[config.mk]
export PLATFORM = ihp-sg13g2
export DESIGN_NAME = golden_nonce_queue
export DESIGN_NICKNAME = d
export VERILOG_FILES = /design/src/rtl/golden_nonce_queue.sv
export SDC_FILE = /design/constraint.sdc
export NUM_CORES = 1
export LEC_CHECK = 0
export ABC_CLOCK_PERIOD_IN_PS = 1550
export BUFFER_PORTS_ARGS = -buffer_cell sg13g2_buf_2
export CORE_MARGIN = 30
export CORE_UTILIZATION = 40
export CTS_BUF_LIST = sg13g2_buf_8
export DETAILED_ROUTE_END_ITERATION = 8
export PLACE_DENSITY = 0.66
export SLEW_MARGIN = 20
export SYNTH_ARGS = -nofsm -noshare
export SYNTH_HDL_FRONTEND = slang
export SYNTH_SLANG_ARGS = --single-unit
[constraint.sdc]
create_clock -name hash_clk -period 1.55 [get_ports hash_clk]
set_input_delay 0.0775 -clock hash_clk [delete_from_list [all_inputs] [get_ports hash_clk]]
set_output_delay 0.0775 -clock hash_clk [all_outputs]
set_load 0.01 [all_outputs]
[src/rtl/golden_nonce_queue.sv]
// golden_nonce_queue: latency-corrected golden-nonce FIFO with a host read handshake.
// `define NONCE_DEDUP_EN to drop a nonce equal to the last accepted one.
module golden_nonce_queue #(
    parameter int          DEPTH        = 8,
    parameter logic [31:0] NONCE_OFFSET = 32'd0,
    parameter logic [31:0] EMPTY_VALUE  = 32'hFFFFFFFF
) (
    input  logic                     hash_clk,
    input  logic                     rst,
    input  logic                     rx_new_nonce,
    input  logic [31:0]              rx_golden_nonce,
    input  logic                     flush,
    input  logic                     rd_req,
    output logic [31:0]              rd_data,
    output logic                     rd_valid,
    output logic [$clog2(DEPTH):0]   count,
    output logic                     empty,
    output logic                     full,
    output logic [15:0]              overflow_cnt
);
    localparam int AW = $clog2(DEPTH);
    localparam logic [AW:0] FULL_CNT = (AW+1)'(DEPTH);
    typedef enum logic {IDLE, RESP} state_t;
    state_t state;
    logic [31:0] mem [DEPTH];
    logic [AW-1:0] wr_ptr, rd_ptr;
    logic [31:0] adj;
    logic dup, do_pop, do_push, drop;
`ifdef NONCE_DEDUP_EN
    logic        last_valid;
    logic [31:0] last_nonce;
`endif
    always_comb begin
        adj = rx_golden_nonce - NONCE_OFFSET;
`ifdef NONCE_DEDUP_EN
        dup = last_valid && adj == last_nonce;
`else
        dup = 1'b0;
`endif
        empty = count == '0;
        full = count == FULL_CNT;
        do_pop = rd_req && !empty && !flush;
        // a same-cycle pop frees the slot, so a full queue still accepts the write
        do_push = rx_new_nonce && !flush && !dup && (!full || rd_req);
        drop = rx_new_nonce && !flush && !dup && full && !rd_req;
    end
    assign rd_valid = state == RESP;
    always_ff @(posedge hash_clk)
        if (do_push) mem[wr_ptr] <= adj;
    always_ff @(posedge hash_clk) begin
        if (rst) begin
            state <= IDLE;
            wr_ptr <= '0;
            rd_ptr <= '0;
            count <= '0;
            rd_data <= EMPTY_VALUE;
            overflow_cnt <= '0;
        end else begin
            state <= rd_req ? RESP : IDLE;
            if (rd_req) rd_data <= do_pop ? mem[rd_ptr] : EMPTY_VALUE;
            if (flush) begin
                wr_ptr <= '0;
                rd_ptr <= '0;
                count <= '0;
            end else begin
                if (do_push) wr_ptr <= wr_ptr + 1'b1;
                if (do_pop) rd_ptr <= rd_ptr + 1'b1;
                count <= count + (AW+1)'(do_push) - (AW+1)'(do_pop);
            end
            if (drop && overflow_cnt != 16'hFFFF) overflow_cnt <= overflow_cnt + 16'd1;
        end
    end
`ifdef NONCE_DEDUP_EN
    always_ff @(posedge hash_clk) begin
        if (rst || flush) last_valid <= 1'b0;
        else if (do_push) begin
            last_valid <= 1'b1;
            last_nonce <= adj;
        end
    end
`endif
endmodule
==> run summary, run 1 <==
largest net degree at the start of global routing - 9
Clk pin slew, worst setup/hold paths - 30 ps
# Taps - 0
Final Net Count - 1517
Hold Vio Cnt, Final - 0
core area - 66700 sq um
syn avg cell area - 26.8 sq um
Static Leakage - 2430 nW
CP Launch Type - register
vias in the first global route - 9408
die width - 320 um
H-tree levels - 3
die height - 320 um
Commonest cells post-synth - 318 x dfrbpq_1, 256 x mux2_1, 64 x mux4_1
wire per inst - 30.1 um
GRT Total Usage - 5.68%
unrepaired setup endpoints after global routing - no
post-synthesis sequential area ratio - 57.6%
max-fanout violation count - 0
initial antenna violation count - 0
Yosys top cell area share - 57.6%
synth top area cells - dfrbpq_1 58%, mux2_1 17%, mux4_1 9.0%
Worst VDD drop - 13.0 mV
CTS tree - done
Clock Path Buffers - 3
post-synthesis cell count - 1010
ratio of cells with drive above 1 in the final layout - 14.1%
via/cell ratio - 5.60
Power Dens Cells - 547 nW/um^2
placed cells - 1426
Slew headroom - 87.8%
num rows - 68
post-synthesis register bit count - 318
crit path DAT - 1590 ps
Slew @ Worst Pin - 305 ps
via count - 8284
clock skew - 9.40 ps
cell accounting for the most synthesized area - dfrbpq_1
setup_tns - 0 ps
total power - 0.0168 W
mapped cell area - 27000 sq um
Post-synth top flop - dfrbpq_1
worst skew pair latency - 290 ps
Max-cap violations - 0
Final Max Slew Viols - 0
Pre-antenna DRT Iters - 4
Final min period - 1430 ps
TritonCTS Buffers - 49
final worst-path cycle share - 92.0%
Crit-path slowest cell - dfrbpq_1
1st-iter DRT viols - 245
R2R Setup Slk - 120 ps
Port Buffer Count - 91
HP Class - input port to register
most common cell in the netlist - dfrbpq_1
CP required - 1720 ps
status - completed
Synth Warn # - 1
gpl congestion - 0.499
synth unique cells - 35
CTS Sinks - 318
slowest stage delay, CP - 200 ps
antenna cells - 0
GRT overflow - 0
final std cells w/o fill - 1479
I/O pins - 92
Worst setup EP type - register
final antenna-violating net count - 0
die area - 102000 sq um
root buffer cell - buf_8
CP cell instances - nor3_2, nand3_1, nand3_1, buf_1, nor3_2, buf_8, buf_2, mux2_1
residual DRC count - 0
HPWL after DPL - 33900 um
Setup CP Type - register to register
Syn-to-layout area delta - 13.5%
total detailed-routing wirelength - 44500 um
crit path max fanout - 8
first-pass GRT wire length - 68100 um
initial core utilization - 40.5%
max frequency - 701 MHz
Final setup viols - 0
[cells in the final DEF (no fill, tap or decap), types with 5 or more instances in the layout]
cell type	synthesis	routed
a21oi_1	8	8
a22oi_1	32	32
buf_1	35	64
buf_2	11	125
buf_8	17	64
dfrbpq_1	318	318
inv_1	40	40
mux2_1	256	256
mux4_1	64	64
nand2_1	9	9
nand2b_1	33	33
nand3_1	7	7
nand4_1	8	8
nor2_1	29	29
nor3_1	5	5
nor3_2	5	5
nor4_1	12	11
o21ai_1	34	34
or4_1	5	5
tiehi	1	318
xnor2_1	17	17
[area by class of cell]
| class | count | area (sq um) |
|---|---|---|
| flip-flops and latches | 318 | 15600 |
| inverters | 41 | 229 |
| repair buffers | 208 | 2010 |
| clock inverters | 1 | 7.26 |
| fillers | 3722 | 36100 |
| clock buffers | 49 | 1160 |
| multi-input cells | 544 | 9400 |
| tie cells | 318 | 2310 |
[through the flow]
stage          setup slack (ps)  util [%]  cell area [sq um]  hold slack [ps]
2_1_floorplan               286         -              29300              138
3_3_place_gp               51.1      44.1              29500              285
3_5_place_dp               22.0      44.2              29500              290
4_1_cts                    88.3      45.9              30700             8.71
5_1_grt                    5.62      46.0              30700             7.96
6_report                    124      46.0              30700             41.7
[final timing paths]
path / cells past startpoint / startpoint / to
hold / removal: 2 / rx_golden_nonce[10] / mem[4][10]
hold reg to reg: 2 / rd_data[16] / rd_data[16]
setup / recovery: 8 / count[1] / mem[4][31]
setup reg to reg: 8 / count[1] / mem[4][31]
[routing by layer]
metal,vias to the layer above,global-route usage (%),wire (um)
Metal2,3681,13.1,23200
Metal1,4555,-,-
Metal4,0,0,295
Metal3,48,9.90,21000
Metal5,-,0,0
[state kept, by name, indices dropped and copies added, names as in the netlist, named ones only]
name,count
rd_ptr,3
rd_valid,1
rd_data,32
mem,256
overflow_cnt,16
count,4
wr_ptr,3
[power by group]
group	internal [W]	switching, W
logic	0.000422	0.000350
clock network	0.00234	0.00197
registers	0.0116	0.000154
total	0.0143	0.00248
[logic make-up after synthesis]
group | count (synthesis) | synth area share, %
AOI/OAI and AO/OA | 74 | 2.69
xor gates and xnor gates | 20 | 1.07
other | 1 | 0.0268
buffers and inverters | 147 | 7.66
DFF | 318 | 57.6
and+or+nand+nor | 126 | 4.45
muxes | 324 | 26.5
[what timing repair did]
action | CTS | global route
setup buffers | 0 | 2
hold endpoints to repair | 3 | 0
resized for setup | 1 | 2
pin swaps | 0 | 1
setup endpoints to repair | 1 | 36
hold buffers | 1 | 0
[worst max-delay path, delay by kind of cell (launching register included)]
kind                   cells  cell delay [ps]
AND/OR/NAND/NOR            4              460
buffers and inverters      3              460
flip-flops                 1              200
multiplexers               1              190
No activity file was read; power rests on OpenSTA's default activity.
==> run 2, diff against run 1 <==
CORE_UTILIZATION = 53   (was 40)
PLACE_DENSITY = 0.82   (was 0.66)
==> run 2 against run 1 <==
  * Die area down 20%
  * Fmax down 1.6%
  * Non-clock buffer count down 7
  * Final cell count down 0.47%
  * Worst setup slack worse by 23 ps
  * Sequential share of layout area up 0.31 points
  * Critical path depth down 2
  * Critical endpoint is now mem[6][9]
  * Largest cell class unchanged
  * Highest routed layer unchanged
==> run summary, run 2 (synthesis gave the netlist of run 1 again) <==
crit path max fanout - 7
leading registers by flop count - mem (256), rd_data (32), overflow_cnt (16)
switching share of power - 14.6%
largest net degree at the start of global routing - 9
die width - 286 um
combinational power share - 4.5%
Slew headroom - 87.1%
final antenna-violating net count - 0
Final min period - 1450 ps
1st-iter DRT viols - 416
worst reg2reg endpoint - mem[6][9]
residual DRC count - 0
Clk pin slew, worst setup/hold paths - 30 ps
vias in the first global route - 9297
Final Net Count - 1510
# Taps - 0
max-fanout violation count - 0
Clock Path Buffers - 3
ratio of cells with drive above 1 in the final layout - 13.2%
CTS tree - done
Power Dens Cells - 549 nW/um^2
final worst-path cycle share - 93.5%
HP Class - input port to register
setup_tns - 0 ps
total power - 0.0168 W
gpl congestion - 0.490
core area - 50300 sq um
clock skew - 12.8 ps
Final setup viols - 0
Worst setup EP type - register
Metal4 wire len - 761 um
wire per inst - 29.9 um
Worst VDD drop - 9.41 mV
Setup CP Type - register to register
Max-cap violations - 0
Cell Int Power - 0.0143 W
worst reg2reg path depth - 6
Slew @ Worst Pin - 322 ps
final hold slack - 32.3 ps
H-tree levels - 3
die area - 81700 sq um
first-pass GRT wire length - 67300 um
Hold Vio Cnt, Final - 0
max reg flops - 256
status - completed
total detailed-routing wirelength - 44000 um
CP Launch Type - register
final std cells w/o fill - 1472
Routed Metal2 length - 24300 um
via count - 8441
crit path DAT - 1610 ps
HPWL after DPL - 33400 um
Static Leakage - 1430 nW
die height - 286 um
R2R Setup Slk - 100 ps
TritonCTS Buffers - 49
origin of the worst setup path - count[3]
via/cell ratio - 5.73
initial core utilization - 53.7%
antenna cells - 0
GRT overflow - 0
Worst R2R Start - count[3]
filler cell count - 2334
sw power - 0.00245 W
cts-stage hold buffer count - 0
clock share of power - 25.6%
Port Buffer Count - 91
Critical Path Sink - mem[6][9]
placed cells - 1416
Final Max Slew Viols - 0
GRT Total Usage - 7.04%
most flop-heavy register - mem
max frequency - 690 MHz
Metal3 WL - 18900 um
CTS Sinks - 318
initial antenna violation count - 0
CP required - 1710 ps
num rows - 59
Reg power frac - 69.9%
I/O pins - 92
root buffer cell - buf_8
Pre-antenna DRT Iters - 4
worst skew pair latency - 290 ps
commonest non-fill, non-tap cells in the layout - 318 x dfrbpq_1, 318 x tiehi, 256 x mux2_1, 115 x buf_2, 73 x buf_1
unrepaired setup endpoints after global routing - no
Syn-to-layout area delta - 12.8%
==> run 2: cell types whose count changed in the layout (fill, tap and decap cells not counted), sizes merged <==
cell,before,now
dlygate4sd3,1,0
buf,256,250
==> run 2: layer usage <==
| layer | vias to the layer above | track usage, % | part of all wire (%) |
|---|---|---|---|
| Metal1 | 4534 | - | - |
| Metal2 | 3804 | 17.5 | 55 |
| Metal3 | 103 | 11.1 | 43 |
| Metal4 | 0 | 0.220 | 1.7 |
| Metal5 | - | 0 | 0 |
==> run 2: how the worst min path moves through the flow <==
| stage | cells after the start | slack, ps | to | start |
|---|---|---|---|---|
| after floorplan | 1 | 140 | rd_valid | rst |
| after global placement | 2 | 290 | rd_data[9] | rd_data[9] |
| after detailed placement | 2 | 290 | rd_data[10] | rd_data[10] |
| after CTS | 2 | 20 | mem[5][21] | rx_golden_nonce[21] |
| after global routing | 2 | 20 | mem[7][21] | rx_golden_nonce[21] |
| final | 2 | 30 | rd_valid | rst |
==> run 2: what timing repair did <==
| item | CTS | global route |
|---|---|---|
| setup endpoints to repair | 0 | 76 |
| resized for setup | 0 | 2 |
| hold endpoints to repair | 0 | 0 |
| setup buffers | 0 | 6 |
==> run 2: area by class of cell <==
cell class | instances | area (sq um) | area share (%)
tie cells | 318 | 2310 | 7.57
inverters | 41 | 229 | 0.750
flip-flops and latches | 318 | 15600 | 51.1
repair buffers | 201 | 1830 | 6.01
clock buffers | 49 | 1160 | 3.79
multi-input cells | 544 | 9390 | 30.8
clock inverters | 1 | 7.26 | 0.0238
==> run 2: critical path, cell delays in order, from the launching register on <==
cell and delay [ps]:
dfrbpq_1 230, nand3_1 110, nand3_1 240, nor3_2 180, buf_4 180, buf_1 180, mux2_1 210
==> run 2: power by group through the flow <==
stage | clock network [W] | logic, W | registers, W
floorplan | 0 | 0.000649 | 0.0118
global placement | 0 | 0.000730 | 0.0118
detailed placement | 0 | 0.000745 | 0.0118
CTS | 0.00432 | 0.000749 | 0.0117
global route | 0.00460 | 0.000834 | 0.0117
finish | 0.00428 | 0.000755 | 0.0117
==> run 2: through the flow <==
step	cell area [sq um]	util [%]	setup WS, ps
2_1_floorplan	29300	-	286
3_3_place_gp	29300	58.2	51.9
3_5_place_dp	29300	58.2	22.4
4_1_cts	30400	60.5	22.2
5_1_grt	30500	60.6	1.44
6_report	30500	60.6	101
==> run 3, diff against run 2 <==
==> constraint.sdc (replaced) <==
create_clock -name hash_clk -period 1.55 [get_ports hash_clk]
set_input_delay 0.2325 -clock hash_clk [delete_from_list [all_inputs] [get_ports hash_clk]]
set_output_delay 0.2325 -clock hash_clk [all_outputs]
set_load 0.01 [all_outputs]
==> run 3 against run 2 <==
  * Core utilization is 0.24 points higher
  * Power is 0.23% higher
  * Clock power is essentially flat
  * Register-to-register slack improved by 30 ps
  * Hold slack better by 99 ps
  * Die area stayed put
  * Final cell count down 0.14%
  * Cell area grew 0.39%
  * Combinational power up 2.8%
  * Highest routed layer is now Metal5
==> run summary, run 3 (synthesis gave the netlist of run 1 again) <==
total detailed-routing wirelength - 43700 um
vias in the first global route - 9392
initial core utilization - 53.7%
final hold slack - 132 ps
initial antenna violation count - 0
Syn-to-layout area delta - 13.2%
Port Buffer Count - 91
Clock Path Buffers - 3
Worst R2R Start - count[1]
Setup Fix Bufs, Post-CTS - 0
H-tree levels - 3
num rows - 59
HP Class - input port to register
gpl congestion - 0.488
crit path DAT - 1580 ps
leading registers by flop count - mem (256), rd_data (32), overflow_cnt (16)
final worst-path cycle share - 91.6%
wire per inst - 29.8 um
TritonCTS Buffers - 49
R2R Setup Slk - 130 ps
residual DRC count - 0
Final min period - 1420 ps
HPWL after DPL - 33700 um
worst skew pair latency - 290 ps
filler cell count - 2347
CTS tree - done
Metal3 WL - 18700 um
Worst setup EP type - register
max reg flops - 256
status - completed
root buffer cell - buf_8
commonest non-fill, non-tap cells in the layout - 318 x dfrbpq_1, 318 x tiehi, 256 x mux2_1, 128 x buf_2, 64 x mux4_1
origin of the worst setup path - count[1]
most flop-heavy register - mem
die height - 286 um
core area - 50300 sq um
Final Net Count - 1508
Max-cap violations - 0
cts-stage hold buffer count - 0
startpoint of the worst hold path - rst
Hold Vio Cnt, Final - 0
unrepaired setup endpoints after global routing - no
ratio of cells with drive above 1 in the final layout - 14.8%
via count - 8435
1st-iter DRT viols - 333
Clk pin slew, worst setup/hold paths - 30 ps
CP required - 1710 ps
final antenna-violating net count - 0
Metal4 wire len - 789 um
Final Max Slew Viols - 0
Slew headroom - 87.6%
GRT overflow - 0
multi-input logic area - 9390 sq um
post_cts resized - 0
Worst VDD drop - 7.66 mV
Static Leakage - 1430 nW
die area - 81700 sq um
# Taps - 0
Final setup viols - 0
total power - 0.0168 W
first-pass GRT wire length - 67400 um
max-fanout violation count - 0
register area - 15600 sq um
Post-Route Utilization - 60.9%
Setup CP Type - register to register
CP Launch Type - register
clock skew - 9.51 ps
GRT Total Usage - 7.03%
via/cell ratio - 5.74
antenna cells - 0
I/O pins - 92
die width - 286 um
Routed Metal2 length - 24200 um
largest net degree at the start of global routing - 9
max layer used - Metal5
Slew @ Worst Pin - 310 ps
max frequency - 705 MHz
Pre-antenna DRT Iters - 4
Power Dens Cells - 548 nW/um^2
CTS Sinks - 318
crit path max fanout - 8
run 3: cell types whose count changed in the layout (fill, tap and decap cells not counted), sizes merged:
cell	before	now
buf	250	248
run 3: layout make-up:
cell class | instances | share of cell area [%]
clock buffers | 49 | 3.77
flip-flops and latches | 318 | 50.9
tie cells | 318 | 7.54
inverters | 41 | 0.747
clock inverters | 1 | 0.0237
multi-input cells | 544 | 30.7
repair buffers | 199 | 6.39
run 3: critical path, cell delays in order, from the launching register on:
cell      delay [ps]
dfrbpq_1         180
nor3_2           130
nand3_1          180
nand2_2          130
or4_1            300
buf_4            200
mux2_1           170
run 3: stage by stage:
step | worst slack (ps) | instance area [sq um] | std cells | setup TNS, ps
finish | 131 | 30600 | 1470 | 0
global route | 0.143 | 30600 | 1470 | 0
CTS | 91.0 | 30600 | 1470 | 0
detailed placement | -4.60 | 29500 | 1420 | -6.88
global placement | 18.7 | 29500 | 1420 | 0
floorplan | 286 | 29300 | 1327 | 0
run 3: final timing paths:
| kind | cells after the start | endpoint |
|---|---|---|
| worst max-delay path | 6 | mem[2][8] |
| worst min-delay path | 2 | rd_valid |
| worst max register to register | 6 | mem[2][8] |
| worst min register to register | 2 | rd_data[26] |
run 3: power by group:
group	internal (W)	total [W]	switching, W
clock network	0.00234	0.00430	0.00197
logic	0.000423	0.000776	0.000353
registers	0.0116	0.0117	0.000159
total	0.0143	0.0168	0.00248
run 3: layer usage:
| metal | vias up | global-route usage, % |
|---|---|---|
| Metal4 | 3 | 0.0892 |
| Metal3 | 117 | 10.9 |
| Metal1 | 4535 | - |
| Metal5 | - | 0 |
| Metal2 | 3780 | 17.8 |
